### src/rtl/crypto_core.sv
// ============================================================================
// Module      : crypto_core
// Description : Multi-cycle 16-bit-instruction core with XOR/rotate ops and a
//               small resettable data memory.
// Revision    : 1.0 - initial release
// ============================================================================
`default_nettype none

module crypto_core #(
  parameter int DATA_W  = 8,
  parameter int PC_W    = 8,
  parameter int DMEM_AW = 4
) (
  input  logic              clk,
  input  logic              reset,
  input  logic              start,
  output logic [PC_W-1:0]   imem_addr,
  input  logic [15:0]       imem_data,
  output logic              busy,
  output logic              halted,
  output logic              illegal,
  output logic [15:0]       retired,
  input  logic [3:0]        dbg_sel,
  output logic [DATA_W-1:0] dbg_data
);

  localparam logic [3:0] OP_NOP  = 4'h0;
  localparam logic [3:0] OP_ADD  = 4'h1;
  localparam logic [3:0] OP_SUB  = 4'h2;
  localparam logic [3:0] OP_AND  = 4'h3;
  localparam logic [3:0] OP_OR   = 4'h4;
  localparam logic [3:0] OP_XOR  = 4'h5;
  localparam logic [3:0] OP_LDI  = 4'h6;
  localparam logic [3:0] OP_LD   = 4'h7;
  localparam logic [3:0] OP_ENC  = 4'h8;
  localparam logic [3:0] OP_ST   = 4'h9;
  localparam logic [3:0] OP_ROL  = 4'hA;
  localparam logic [3:0] OP_BEQZ = 4'hB;
  localparam logic [3:0] OP_JMP  = 4'hC;
  localparam logic [3:0] OP_ILLD = 4'hD;
  localparam logic [3:0] OP_ILLE = 4'hE;
  localparam logic [3:0] OP_HALT = 4'hF;

  localparam logic [DATA_W-1:0] WIDTH_VAL = DATA_W'(DATA_W);
  localparam int                DMEM_D    = 1 << DMEM_AW;

  typedef enum logic [2:0] {
    S_IDLE   = 3'd0,
    S_FETCH  = 3'd1,
    S_DECODE = 3'd2,
    S_EXEC   = 3'd3,
    S_MEM    = 3'd4,
    S_WB     = 3'd5,
    S_HALT   = 3'd6
  } state_t;

  state_t              state, state_nx;
  logic [PC_W-1:0]     pc;
  logic [15:0]         ir;
  logic [DATA_W-1:0]   a_op, b_op, d_op;
  logic [DATA_W-1:0]   result;
  logic [DATA_W-1:0]   regs [16];
  logic [DATA_W-1:0]   dmem [DMEM_D];

  logic [3:0]          opcode, rd, rs1, rs2;
  logic [DATA_W-1:0]   alu_res, rot_amt, rol_res;
  logic [DMEM_AW-1:0]  mem_addr;
  logic [PC_W-1:0]     br_off, jmp_tgt;
  logic                retire_evt;

  assign opcode   = ir[15:12];
  assign rd       = ir[11:8];
  assign rs1      = ir[7:4];
  assign rs2      = ir[3:0];
  assign mem_addr = a_op[DMEM_AW-1:0];
  assign br_off   = PC_W'($signed(ir[7:0]));
  assign jmp_tgt  = PC_W'(ir[7:0]);

  assign imem_addr = pc;
  assign busy      = (state != S_IDLE) && (state != S_HALT);
  assign halted    = (state == S_HALT);
  assign dbg_data  = regs[dbg_sel];

  // A shift by the full width yields zero, so amount 0 needs no special case.
  assign rot_amt = b_op % WIDTH_VAL;
  assign rol_res = (a_op << rot_amt) | (a_op >> (WIDTH_VAL - rot_amt));

  always_comb begin
    alu_res = '0;
    case (opcode)
      OP_ADD:         alu_res = a_op + b_op;
      OP_SUB:         alu_res = a_op - b_op;
      OP_AND:         alu_res = a_op & b_op;
      OP_OR:          alu_res = a_op | b_op;
      OP_XOR, OP_ENC: alu_res = a_op ^ b_op;
      OP_LDI:         alu_res = DATA_W'(ir[7:0]);
      OP_ROL:         alu_res = rol_res;
      default:        alu_res = '0;
    endcase
  end

  always_comb begin
    state_nx = state;
    case (state)
      S_IDLE:   if (start) state_nx = S_FETCH;
      S_FETCH:  state_nx = S_DECODE;
      S_DECODE: state_nx = S_EXEC;
      S_EXEC: begin
        case (opcode)
          OP_LD, OP_ST:                                  state_nx = S_MEM;
          OP_HALT:                                       state_nx = S_HALT;
          OP_NOP, OP_BEQZ, OP_JMP, OP_ILLD, OP_ILLE:     state_nx = S_FETCH;
          default:                                       state_nx = S_WB;
        endcase
      end
      S_MEM:    state_nx = (opcode == OP_LD) ? S_WB : S_FETCH;
      S_WB:     state_nx = S_FETCH;
      S_HALT:   if (start) state_nx = S_FETCH;
      default:  state_nx = S_IDLE;
    endcase
  end

  // HALT->FETCH restarts are not retirements; only completions are counted.
  assign retire_evt = ((state == S_EXEC) || (state == S_MEM) || (state == S_WB)) &&
                      (state_nx == S_FETCH);

  always_ff @(posedge clk) begin
    if (reset) begin
      state <= S_IDLE;
    end else begin
      state <= state_nx;
    end
  end

  always_ff @(posedge clk) begin
    if (reset) begin
      pc      <= '0;
      ir      <= '0;
      a_op    <= '0;
      b_op    <= '0;
      d_op    <= '0;
      result  <= '0;
      illegal <= 1'b0;
      retired <= '0;
      for (int i = 0; i < 16; i++) regs[i] <= '0;
      for (int j = 0; j < DMEM_D; j++) dmem[j] <= '0;
    end else begin
      if (retire_evt && (retired != 16'hFFFF)) retired <= retired + 16'd1;
      case (state)
        S_FETCH: begin
          ir <= imem_data;
          pc <= pc + 1'b1;
        end
        S_DECODE: begin
          a_op <= regs[rs1];
          b_op <= regs[rs2];
          d_op <= regs[rd];
        end
        S_EXEC: begin
          result <= alu_res;
          // pc already points past the branch, so the offset is applied directly.
          if ((opcode == OP_BEQZ) && (d_op == '0)) pc <= pc + br_off;
          if (opcode == OP_JMP) pc <= jmp_tgt;
          if ((opcode == OP_ILLD) || (opcode == OP_ILLE)) illegal <= 1'b1;
        end
        S_MEM: begin
          if (opcode == OP_ST) dmem[mem_addr] <= b_op;
          else                 result <= dmem[mem_addr];
        end
        S_WB: begin
          if (rd != 4'd0) regs[rd] <= result;
        end
        S_HALT: begin
          if (start) begin
            pc      <= '0;
            illegal <= 1'b0;
            retired <= '0;
          end
        end
        default: ;
      endcase
    end
  end

endmodule

`default_nettype wire

### config.mk
export PLATFORM = ihp-sg13g2
export DESIGN_NAME = crypto_core
export DESIGN_NICKNAME = d
export VERILOG_FILES = /design/src/rtl/crypto_core.sv
export SDC_FILE = /design/constraint.sdc
export NUM_CORES = 1
export LEC_CHECK = 0
export ABC_AREA = 1
export BUFFER_PORTS_ARGS = -buffer_cell sg13g2_buf_2
export CAP_MARGIN = 20
export CORE_AREA = 18 18 318 321
export DETAILED_ROUTE_END_ITERATION = 8
export DIE_AREA = 0 0 336 339
export GPL_TIMING_DRIVEN = 0
export PLACE_DENSITY = 0.63
export SLEW_MARGIN = 20
export SYNTH_ARGS = -nofsm -noshare
export SYNTH_HDL_FRONTEND = slang
export SYNTH_SLANG_ARGS = --single-unit
### constraint.sdc
create_clock -name clk -period 1.95 [get_ports clk]
set_input_delay 0.195 -clock clk [delete_from_list [all_inputs] [get_ports clk]]
set_output_delay 0.195 -clock clk [all_outputs]
set_load 0.02 [all_outputs]
### After elaboration in Yosys (flattened, before gate mapping)

Memory sizes are Yosys's and may differ from the RTL's. A register that Yosys moved wholly into a read port is not among the register bits.
Index checks and enable logic that the tools add are counted.

* muxes and demuxes: 34
* reductions and logical operators: 21
* bitwise operators: 4
* equality and inequality tests: 27
* add/subtract/negate cells: 6
* shifts and indexed selects: 2

Operators with widths (count)
* $pmux 8 s7: 1
* $mux 16: 3
* $mux 8: 6
* $eq 4x4->1 const B: 7
* $pmux 8 s3: 1
* $pmux 3 s6: 1
* $add 16x1->16 const B: 1
* $add 8x8->8: 2
* $eq 4x3->1 const B: 4
* $mux 4: 4
* $ne 16x16->1 const B: 1
* $or 8x8->8: 2
* $pmux 8 s2: 1
* $reduce_or 8->1: 2
* $mux 1: 14
* $eq 3x3->1 const B: 3
* $add 8x1->8 const B: 1
* $and 8x8->8: 1
* $eq 4x2->1 const B: 2
* $logic_not 8->1: 1
* $shl 8x3->8: 1
* $shr 8x8->8: 1
* $sub 8x8->8: 1
* $xor 8x8->8: 1
* other kinds (19): 32

* RAM bits: 256
* ROM bits: 48
* memories kept: 3
* register bits: 52

Memory list
* dmem: depth 16, bits a word 8, rd ports 1, clocked after Yosys merged registers in 0, write ports 16, RTL line 63 `logic [DATA_W-1:0] dmem [DMEM_D];`
* regs: depth 16, bits a word 8, rd ports 4, clocked after Yosys merged registers in 3, write ports 16, RTL line 62 `logic [DATA_W-1:0] regs [16];`
* (no name shown): depth 16, bits a word 3, rd ports 1, clocked after Yosys merged registers in 1, write ports 0, RTL line 109 `case (opcode)`

### Depth between registers and ports, before layout

Gate-level depths: netlist (run 1).

* depth after elaboration: 9
* depth in mapped cells: 22
* gate-level depth less buffers: 20

### Worst setup path before layout (run 1)

OpenSTA, ideal clock, no wires.

* kind: register to register
* start: register state[2]
* end: register retired[13]
* stages on the path, launching flop included: 19
* slack: 0.324 ns
* arrival: 1.510 ns
* buffers on the path: 4
* clock period less this slack: 1.626 ns
* path through: dfrbpq_1 buf_8 inv_8 nand2_2 nor2_2 buf_8 a221oi_1 nor3_2 nand3_1 buf_4 nor2b_2 nand2_2 nor4_2 nand2_2 nor2b_2 buf_8 nand3b_1 a21oi_1 and2_1

* word-level cells in the longest chain between the ends: 9

RTL lines
* start: declaration: RTL line 57 `state_t state, state_nx;`
* start signal: assignment: RTL line 131 `state <= state_nx;`
* $eq 3x3->1 or $logic_not 3->1 (tied branches): RTL line 104, 149
* $reduce_or 2->1 (no source line)
* $pmux 3 s6: RTL line 104 `case (state)`
* $eq 3x1->1: RTL line 125 `(state_nx == S_FETCH);`
* $logic_and 1x1->1: RTL line 124 `assign retire_evt = ((state == S_EXEC) || (state == S_MEM) || (state == S_WB)) &&`
* $logic_and 1x1->1: RTL line 148 `if (retire_evt && (retired != 16'hFFFF)) retired <= retired + 16'd1;`
* $mux 16: RTL line 148
* $mux 16: RTL line 174 `if (start) begin`
* $mux 16 *: RTL line 149 `case (state)`
* end signal: assignment: RTL line 148
* end: declaration: RTL line 22 `output logic [15:0] retired,`

Every way passes the cells marked *; elsewhere a longest branch is shown, timed or not.
A chain may end at the register's enable or synchronous reset.

### Worst setup path after layout (run 1)

* start: register b_op[1] (read register of regs)
* end: register result[7]

* word-level cells in the longest chain between the ends: 5

RTL lines
* start: declaration: RTL line 60 `logic [DATA_W-1:0] a_op, b_op, d_op;`
* $sub 4x3->5: RTL line 86 `assign rol_res = (a_op << rot_amt) | (a_op >> (WIDTH_VAL - rot_amt));`
* $shr 8x8->8: RTL line 86
* $or 8x8->8: RTL line 86
* $pmux 8 s7 *: RTL line 90 `case (opcode)`
* $pmux 8 s2 *: RTL line 149
* end signal: assignment: RTL line 160 `result <= alu_res;`
* end signal: assignment: RTL line 168 `else result <= dmem[mem_addr];`
* end: declaration: RTL line 61 `logic [DATA_W-1:0] result;`

Marked as above.

==> run summary, run 1 <==
unrepaired setup endpoints after global routing: true
Top Ports: 58
multi-input logic area: 16,200 um2
final-stage net count: 3,229
Clk pin slew, worst setup/hold paths: 30 ps
worst slew pin tran: 437 ps
well tap count: 0
Metal2 wire length: 45,000 um
WHS: 111 ps
critical path class: reg2reg
status: completed
most frequent cells in the layout: 421 x nand2_1, 419 x buf_1, 407 x o21ai_1
CP cell instances: buf_16 -> buf_8 -> nor2_2 -> nand2_2 -> o21ai_1 -> inv_1 -> a21oi_2 -> a21o_1 -> xnor2_1 -> xnor2_1 -> nand2_2 -> nand3_1 -> nand3_1 -> nand2_2 -> nand2_2 -> a21oi_2
post-synthesis instance total: 2,602
final worst-path setup slack: 12.7 ps
Pwr Total: 18.6 mW
final hold viol count: 0
most common cell after layout, fill and taps aside: nand2_1
vias in the first global route: 20,100
WL per Instance: 33.7 um
slowest cell delay on critical path: 190 ps
Post-Syn Area: 35,700 um2
crit share post-route: 99.3%
Critical Path Source Type: register
Reg2Reg Setup Slack: 10 ps
Hold Path Class: in2reg
Ys Warns: 1
Worst Path Buf+Inv: 3
peak supply drop: 10.8 mV
Crit Path Max Fanout: 8
Crit. End Element: register
worst clock skew: 25.9 ps
core area: 89,400 um2
Port Buf Inserts: 52
data required time of the worst path: 2100 ps
CTS H-tree lvls: 3
CTS max path bufs: 3
register area: 16,000 um2
row cnt: 79
CP max-delay cell: dfrbpq_2
library cells used by synthesis: 37
Final Max Slew Viols: 0
Filler cells: 5,386
share of cells above drive strength 1: 7.16%
Metal3 routed WL: 48,200 um
final WL: 108,000 um
Max-Cap Viols: 0
Iter 0 DRT Violations: 2,167
routed vias: 21,200
Die ar.: 114,000 um2
CTS tree: done
Die Height: 339 um
global-route wire length before repair: 155,000 um
clock root cell: buf_16
WL Metal4: 13,500 um
Die Wd: 336 um
relative max-transition margin: 82.6%
Synth Area per Inst: 13.7 um2
initial antenna violation count: 0
# diodes: 0
Post-DP Area: 39,600 um2
Crit path max-delay family: simple AND/OR/NAND/NOR gates
FF+latch count, synth: 327
leak pwr: 3110 nW
Via density: 6.60
post-synthesis sequential area ratio: 44.9%
maximum clock frequency: 516 MHz
Routability Congestion: 0.606
Inserted Clock Buffers: 50
min Tclk post-route: 1940 ps
Post-route DRC: 0
Tot GR Track Use: 12.0%
CP dominant cell by count: nand2_2
largest net degree at the start of global routing: 9
Area Overhead vs Synth: 19.5%
GR Overflow Total: 0
pre-CTS setup slack: -244 ps
final-report setup violation count: 0
WP data arrival: 2090 ps
DR pass1 iterations: 5
max-fanout violation count: 0
Final Cell Area: 42,600 um2
Power Dens Cells: 437 nW/um2
Routed Antenna Nets: 0
HPWL after DPL: 86,300 um
Starting Density: 39.9%
Clock Latency Late Sink: 300 ps
clk sinks: 327
setup TNS: 0 ps
per-stage QoR:
stage               utilization [%]  instances
finish                         47.7       3212
global route                   47.7       3212
CTS                            47.2       3183
detailed placement             44.2       3125
global placement               43.1       2980
floorplan                         -       2928
power by group:
| part | internal, mW | switching (mW) | total (mW) |
|---|---|---|---|
| Combinational | 0.897 | 2.00 | 2.90 |
| Sequential | 9.30 | 0.0544 | 9.35 |
| Clock | 4.25 | 2.14 | 6.38 |
| Total | 14.4 | 4.19 | 18.6 |
Yosys cell counts (all sizes together):
cell type	instances	area [um2]
a22oi	172	1870
nand2b	30	278
mux2	6	109
a21o	14	178
nor3	70	650
nor4	19	218
nand2	441	3260
xor2	10	145
xnor2	18	261
a221oi	46	668
tiehi	1	7.26
nand3b	7	88.9
nand3	74	671
inv	200	1120
and3	4	50.8
nand4	15	163
o21ai	407	3690
nor2b	7	70.8
a21oi	274	2510
and2	13	118
buf	301	2440
nor2	146	1080
dfrbpq	327	16000
layer usage:
layer	vias up	share of wire (%)	track usage, %
Metal5	-	1.5	0.298
Metal4	166	12	2.22
Metal3	1560	45	19.8
Metal2	9467	42	26.3
Metal1	10000	-	-
area by class of cell:
type | count | share of cell area [%]
buffer | 296 | 5.63
multi-input combinational | 1773 | 38.0
tie | 327 | 5.57
clock buffer | 57 | 6.07
inverter | 200 | 2.66
sequential | 327 | 37.6
timing repair buffer | 231 | 4.48
clock inverter | 1 | 0.0128
kinds of logic after synthesis:
group / Yosys count / share of synthesized area, %
compound gates: 913 / 25.0
xor+xnor: 28 / 1.14
buf+inv: 501 / 10.0
flops: 327 / 44.9
mux: 6 / 0.305
other cells: 1 / 0.0203
simple gates: 826 / 18.6
path summary, 6_finish.rpt:
| check | startpoint | cells past startpoint | end |
|---|---|---|---|
| setup / recovery | b_op[1] | 16 | result[7] |
| hold / removal | imem_data[10] | 3 | ir[10] |
| setup reg to reg | b_op[1] | 16 | result[7] |
| hold reg to reg | dmem[5][3] | 2 | dmem[5][3] |
state kept, by name (all words and copies together) (netlist names), named ones only:
signal and count:
dmem 128, regs 120, ir 16, retired 16
a_op 8, b_op 8, d_op 8, imem_addr 8
result 8, state 3, illegal 1
worst register-to-register path, stage by stage (launching register included):
cell and delay [ps]:
dfrbpq_2 190, buf_16 80, buf_8 80, nor2_2 110, nand2_2 120, o21ai_1 160, inv_1 70, a21oi_2 80
a21o_1 130, xnor2_1 120, xnor2_1 160, nand2_2 110, nand3_1 70, nand3_1 110, nand2_2 60, nand2_2 60
a21oi_2 60
repair_timing:
item | CTS | global route
endpoints found under the setup margin | 17 | 265
pin swaps | 1 | 27
hold endpoints to repair | 0 | 0
setup buffers | 1 | 33
hold buffers | 0 | 0
gates resized for setup | 26 | 48
No activity file was read; power rests on OpenSTA's default activity.
==> run 2: changes to the inputs <==
TNS_END_PERCENT = 20   (was not set)
clock period = 2.31 ns   (was 1.95 ns; I/O delays follow)
==> run 2 against run 1 <==
Compared with the run above: final cell count down 0.90%; sequential share of layout area grew 0.37 points; sequential power decreased by 16%; highest routed layer unchanged.
==> run summary, run 2 (synthesis results as in run 1) <==
Tot GR Track Use: 12.0%
Iter 0 DRT Violations: 2,068
Post-route DRC: 0
DR pass1 iterations: 5
crit share post-route: 96.4%
Area Overhead vs Synth: 18.2%
Top Ports: 58
vias in the first global route: 20,100
worst slew pin tran: 451 ps
WL per Instance: 33.7 um
multi-input logic area: 16,100 um2
Routed Antenna Nets: 0
clock share of power: 34.5%
Routability Congestion: 0.606
Worst Path Buf+Inv: 7
Max-Cap Viols: 0
WL Metal4: 12,400 um
maximum clock frequency: 449 MHz
clock root cell: buf_16
WP data arrival: 2370 ps
Net Sw Frac: 22.4%
well tap count: 0
combinational power share: 15.0%
Via density: 6.61
leak pwr: 3140 nW
max-fanout violation count: 0
final WL: 107,000 um
row cnt: 79
Die ar.: 114,000 um2
most frequent cells in the layout: 424 x nand2_1, 419 x buf_1, 407 x o21ai_1
GR Overflow Total: 0
min Tclk post-route: 2230 ps
Regs by FF count: dmem x128, regs x120
CP cell instances: buf_1 -> buf_1 -> inv_1 -> nor2_1 -> buf_1 -> buf_1 -> buf_1 -> buf_2 -> a21oi_1 -> a221oi_1 -> nor2_1 -> a221oi_1
Power Dens Cells: 370 nW/um2
Crit. End Element: register
final-stage net count: 3,200
Die Height: 339 um
CP max-delay cell: a221oi_1
Clk pin slew, worst setup/hold paths: 30 ps
NetSw: 3.50 mW
final-report setup violation count: 0
initial antenna violation count: 0
Clock Latency Late Sink: 290 ps
largest net degree at the start of global routing: 9
Largest Register: dmem
max reg flops: 128
# diodes: 0
core area: 89,400 um2
Hold Path Class: in2reg
Internal: 12.1 mW
Metal2 wire length: 45,300 um
CTS max path bufs: 3
critical path class: reg2reg
HPWL after DPL: 86,300 um
Port Buf Inserts: 52
CTS Hold Bufs: 0
CTS tree: done
Reg power frac: 50.5%
data required time of the worst path: 2450 ps
Filler cells: 5,399
CP dominant cell by count: buf_1
worst clock skew: 22.0 ps
share of cells above drive strength 1: 5.53%
setup TNS: 0 ps
global-route wire length before repair: 155,000 um
Final Max Slew Viols: 0
Final Core Density: 47.2%
CTS H-tree lvls: 3
final hold viol count: 0
register area: 16,000 um2
clk sinks: 327
Crit path max-delay family: buffers and inverters
Starting Density: 39.9%
peak supply drop: 9.17 mV
Die Wd: 336 um
unrepaired setup endpoints after global routing: false
routed vias: 21,000
most common cell after layout, fill and taps aside: nand2_1
Inserted Clock Buffers: 50
uppermost layer routed: Metal5
status: completed
slowest cell delay on critical path: 280 ps
Metal3 routed WL: 48,100 um
relative max-transition margin: 82.0%
Critical Path Source Type: register
Crit Path Max Fanout: 8
run 2: cell count changes in the layout (fill, tap and decap cells not counted), sizes merged:
cell  change
buf      -29
run 2: path summary, 6_finish.rpt:
| check | start | end | slack, ps | cells after the start |
|---|---|---|---|---|
| max | ir[2] | b_op[6] | 80 | 12 |
| min | imem_data[10] | ir[10] | 150 | 3 |
| max reg2reg | ir[2] | b_op[6] | 80 | 12 |
| min reg2reg | dmem[5][3] | dmem[5][3] | 290 | 2 |
run 2: worst min-delay path, delay by kind of cell:
family | cells | cell delay, ps
AOI/OAI and AO/OA | 2 | 110
buffers and inverters | 1 | 60
run 2: power by group through the flow:
stage	registers [mW]	clock network (mW)	logic (mW)
4_1_cts	7.88	5.42	2.25
3_5_place_dp	7.94	0	2.25
2_1_floorplan	7.95	0	1.42
5_1_grt	7.88	5.62	2.52
3_3_place_gp	7.94	0	2.03
6_report	7.88	5.39	2.34
run 2: timing repair:
item                                    CTS  global route
resized for setup                         0             5
endpoints found under the setup margin    0             4
setup buffers                             0             0
hold endpoints to repair                  0             0
run 2: layout make-up:
cell class / count / area share, %
multi-input cells: 1773 / 38.2
tie cells: 327 / 5.63
plain buffers: 301 / 5.79
repair buffers: 197 / 3.63
clock buffers: 57 / 6.13
clock inverters: 1 / 0.0129
flip-flops and latches: 327 / 38.0
inverters: 200 / 2.66
run 2: through the flow:
stage / area, um2 / setup WS, ps / instances / power [mW] / hold slack [ps]
global route: 42200 / 24.3 / 3183 / 16.0 / 89.5
finish: 42200 / 84.1 / 3183 / 15.6 / 148
floorplan: 38000 / 684 / 2928 / 9.37 / 268
detailed placement: 39600 / 116 / 3125 / 10.2 / 282
global placement: 38500 / 294 / 2980 / 9.97 / 278
CTS: 42200 / 110 / 3183 / 15.6 / 103
run 2: per-layer routing:
layer | up-vias | track usage, %
Metal1 | 9977 | -
Metal2 | 9480 | 26.3
Metal3 | 1451 | 19.8
Metal4 | 126 | 2.22
Metal5 | - | 0.298
==> run 3: changes to the inputs <==
CELL_PAD_IN_SITES_DETAIL_PLACEMENT = 1   (was not set)
CELL_PAD_IN_SITES_GLOBAL_PLACEMENT = 1   (was not set)
PLACE_DENSITY = 0.76   (was 0.63)
clock period = 2.2 ns   (was 2.31 ns; I/O delays follow)
==> run 3 against run 2 <==
Compared with the run above: clock skew is 13 ps lower; register-to-register slack worse by 60 ps; worst hold slack worse by 0.84 ps; flip-flop and latch count stayed put; critical path depth stayed put; sequential share of layout area hardly changed; setup slack worse by 60 ps; routed wire length is 9.7% higher; combinational power is 8.5% higher; highest routed layer unchanged.
==> run summary, run 3 (synthesis results as in run 1) <==
status: completed
share of cells above drive strength 1: 5.62%
CP max-delay cell: a221oi_1
leak pwr: 2830 nW
largest net degree at the start of global routing: 9
row cnt: 79
global-route wire length before repair: 169,000 um
max reg flops: 128
final WL: 118,000 um
Iter 0 DRT Violations: 1,650
Largest Register: dmem
CTS H-tree lvls: 3
peak supply drop: 6.89 mV
maximum clock frequency: 459 MHz
well tap count: 0
Crit Path Max Fanout: 8
Crit. End Element: register
worst slew pin tran: 490 ps
Regs by FF count: dmem x128, regs x120
CP dominant cell by count: buf_1
initial antenna violation count: 0
clk sinks: 327
Clock Latency Late Sink: 290 ps
CTS Hold Bufs: 0
min Tclk post-route: 2180 ps
final-report setup violation count: 0
setup TNS: 0 ps
Reg power frac: 50.2%
critical path class: reg2reg
Power Dens Cells: 391 nW/um2
Routed Antenna Nets: 0
Tot GR Track Use: 13.1%
Inserted Clock Buffers: 50
Via density: 6.64
clock root cell: buf_16
Internal: 12.7 mW
max-fanout violation count: 0
Final Core Density: 47.2%
WP data arrival: 2320 ps
Reg2Reg Setup Slack: 20 ps
GR Overflow Total: 0
NetSw: 3.77 mW
most frequent cells in the layout: 424 x nand2_1, 416 x buf_1, 407 x o21ai_1
Post-route DRC: 0
DR pass1 iterations: 5
Area Overhead vs Synth: 18.2%
routed vias: 21,100
Net Sw Frac: 22.9%
Critical Path Source Type: register
most common cell after layout, fill and taps aside: nand2_1
Max-Cap Viols: 0
Hold Path Class: in2reg
crit share post-route: 98.9%
Top Ports: 58
worst clock skew: 8.52 ps
Pwr Total: 16.5 mW
combinational power share: 15.4%
core area: 89,400 um2
CTS tree: done
Starting Density: 39.9%
Final Cell Area: 42,200 um2
Port Buf Inserts: 52
Die ar.: 114,000 um2
# diodes: 0
Die Wd: 336 um
Clk pin slew, worst setup/hold paths: 20 ps
HPWL after DPL: 95,500 um
data required time of the worst path: 2340 ps
Die Height: 339 um
WL per Instance: 37.0 um
unrepaired setup endpoints after global routing: true
Post-DP Area: 39,600 um2
slowest cell delay on critical path: 280 ps
vias in the first global route: 21,100
Final Max Slew Viols: 0
relative max-transition margin: 80.5%
Routability Congestion: 0.590
CTS max path bufs: 3
final hold viol count: 0
clock share of power: 34.4%
CP cell instances: buf_1 -> buf_1 -> inv_1 -> nor2_1 -> buf_1 -> buf_2 -> buf_1 -> buf_2 -> a21oi_1 -> a221oi_1 -> nor2_1 -> a221oi_1
WHS: 147 ps
final-stage net count: 3,200
run 3: final cells by class:
| cell class | count | area [um2] |
|---|---|---|
| plain buffers | 301 | 2440 |
| clock buffers | 57 | 2590 |
| clock inverters | 1 | 5.44 |
| fillers | 6471 | 47300 |
| inverters | 200 | 1120 |
| multi-input cells | 1773 | 16100 |
| flip-flops and latches | 327 | 16000 |
| tie cells | 327 | 2370 |
| repair buffers | 197 | 1540 |
run 3: worst max-delay path, delay by kind of cell, from the launching register on:
family / cells / cell delay, ps
AOI/OAI and AO/OA: 3 / 520
buffers and inverters: 7 / 1200
DFF: 1 / 160
and+or+nand+nor: 2 / 160
run 3: metrics by stage:
step,std cells,worst slack [ps]
global placement,2980,222
global route,3183,-21.5
finish,3183,23.7
floorplan,2928,574
detailed placement,3125,-43.6
CTS,3183,38.0
run 3: per-layer routing:
layer | wire (um) | GRT usage [%] | vias up
Metal5 | 1230 | 0.277 | -
Metal3 | 51900 | 21.1 | 1206
Metal2 | 53400 | 30.2 | 9870
Metal4 | 11300 | 1.82 | 85
Metal1 | - | - | 9987
run 3: timing repair:
item | CTS | global route
setup buffers | 0 | 0
resized for setup | 1 | 7
cloned | 0 | 0
hold endpoints to repair | 0 | 0
pin swaps | 0 | 0
endpoints found under the setup margin | 1 | 9
run 3: path summary, 6_finish.rpt:
check | start | cells past startpoint | to
max reg2reg | ir[2] | 12 | b_op[7]
min reg2reg | dmem[10][0] | 2 | dmem[10][0]
max | ir[2] | 12 | b_op[7]
min | imem_data[8] | 3 | ir[8]
run 3: power by group through the flow:
| stage | combinational (mW) | sequential (mW) | clock [mW] |
|---|---|---|---|
| floorplan | 1.49 | 8.34 | 0 |
| global placement | 2.18 | 8.34 | 0 |
| detailed placement | 2.43 | 8.34 | 0 |
| CTS | 2.45 | 8.28 | 5.71 |
| global route | 2.72 | 8.28 | 5.94 |
| finish | 2.54 | 8.28 | 5.68 |
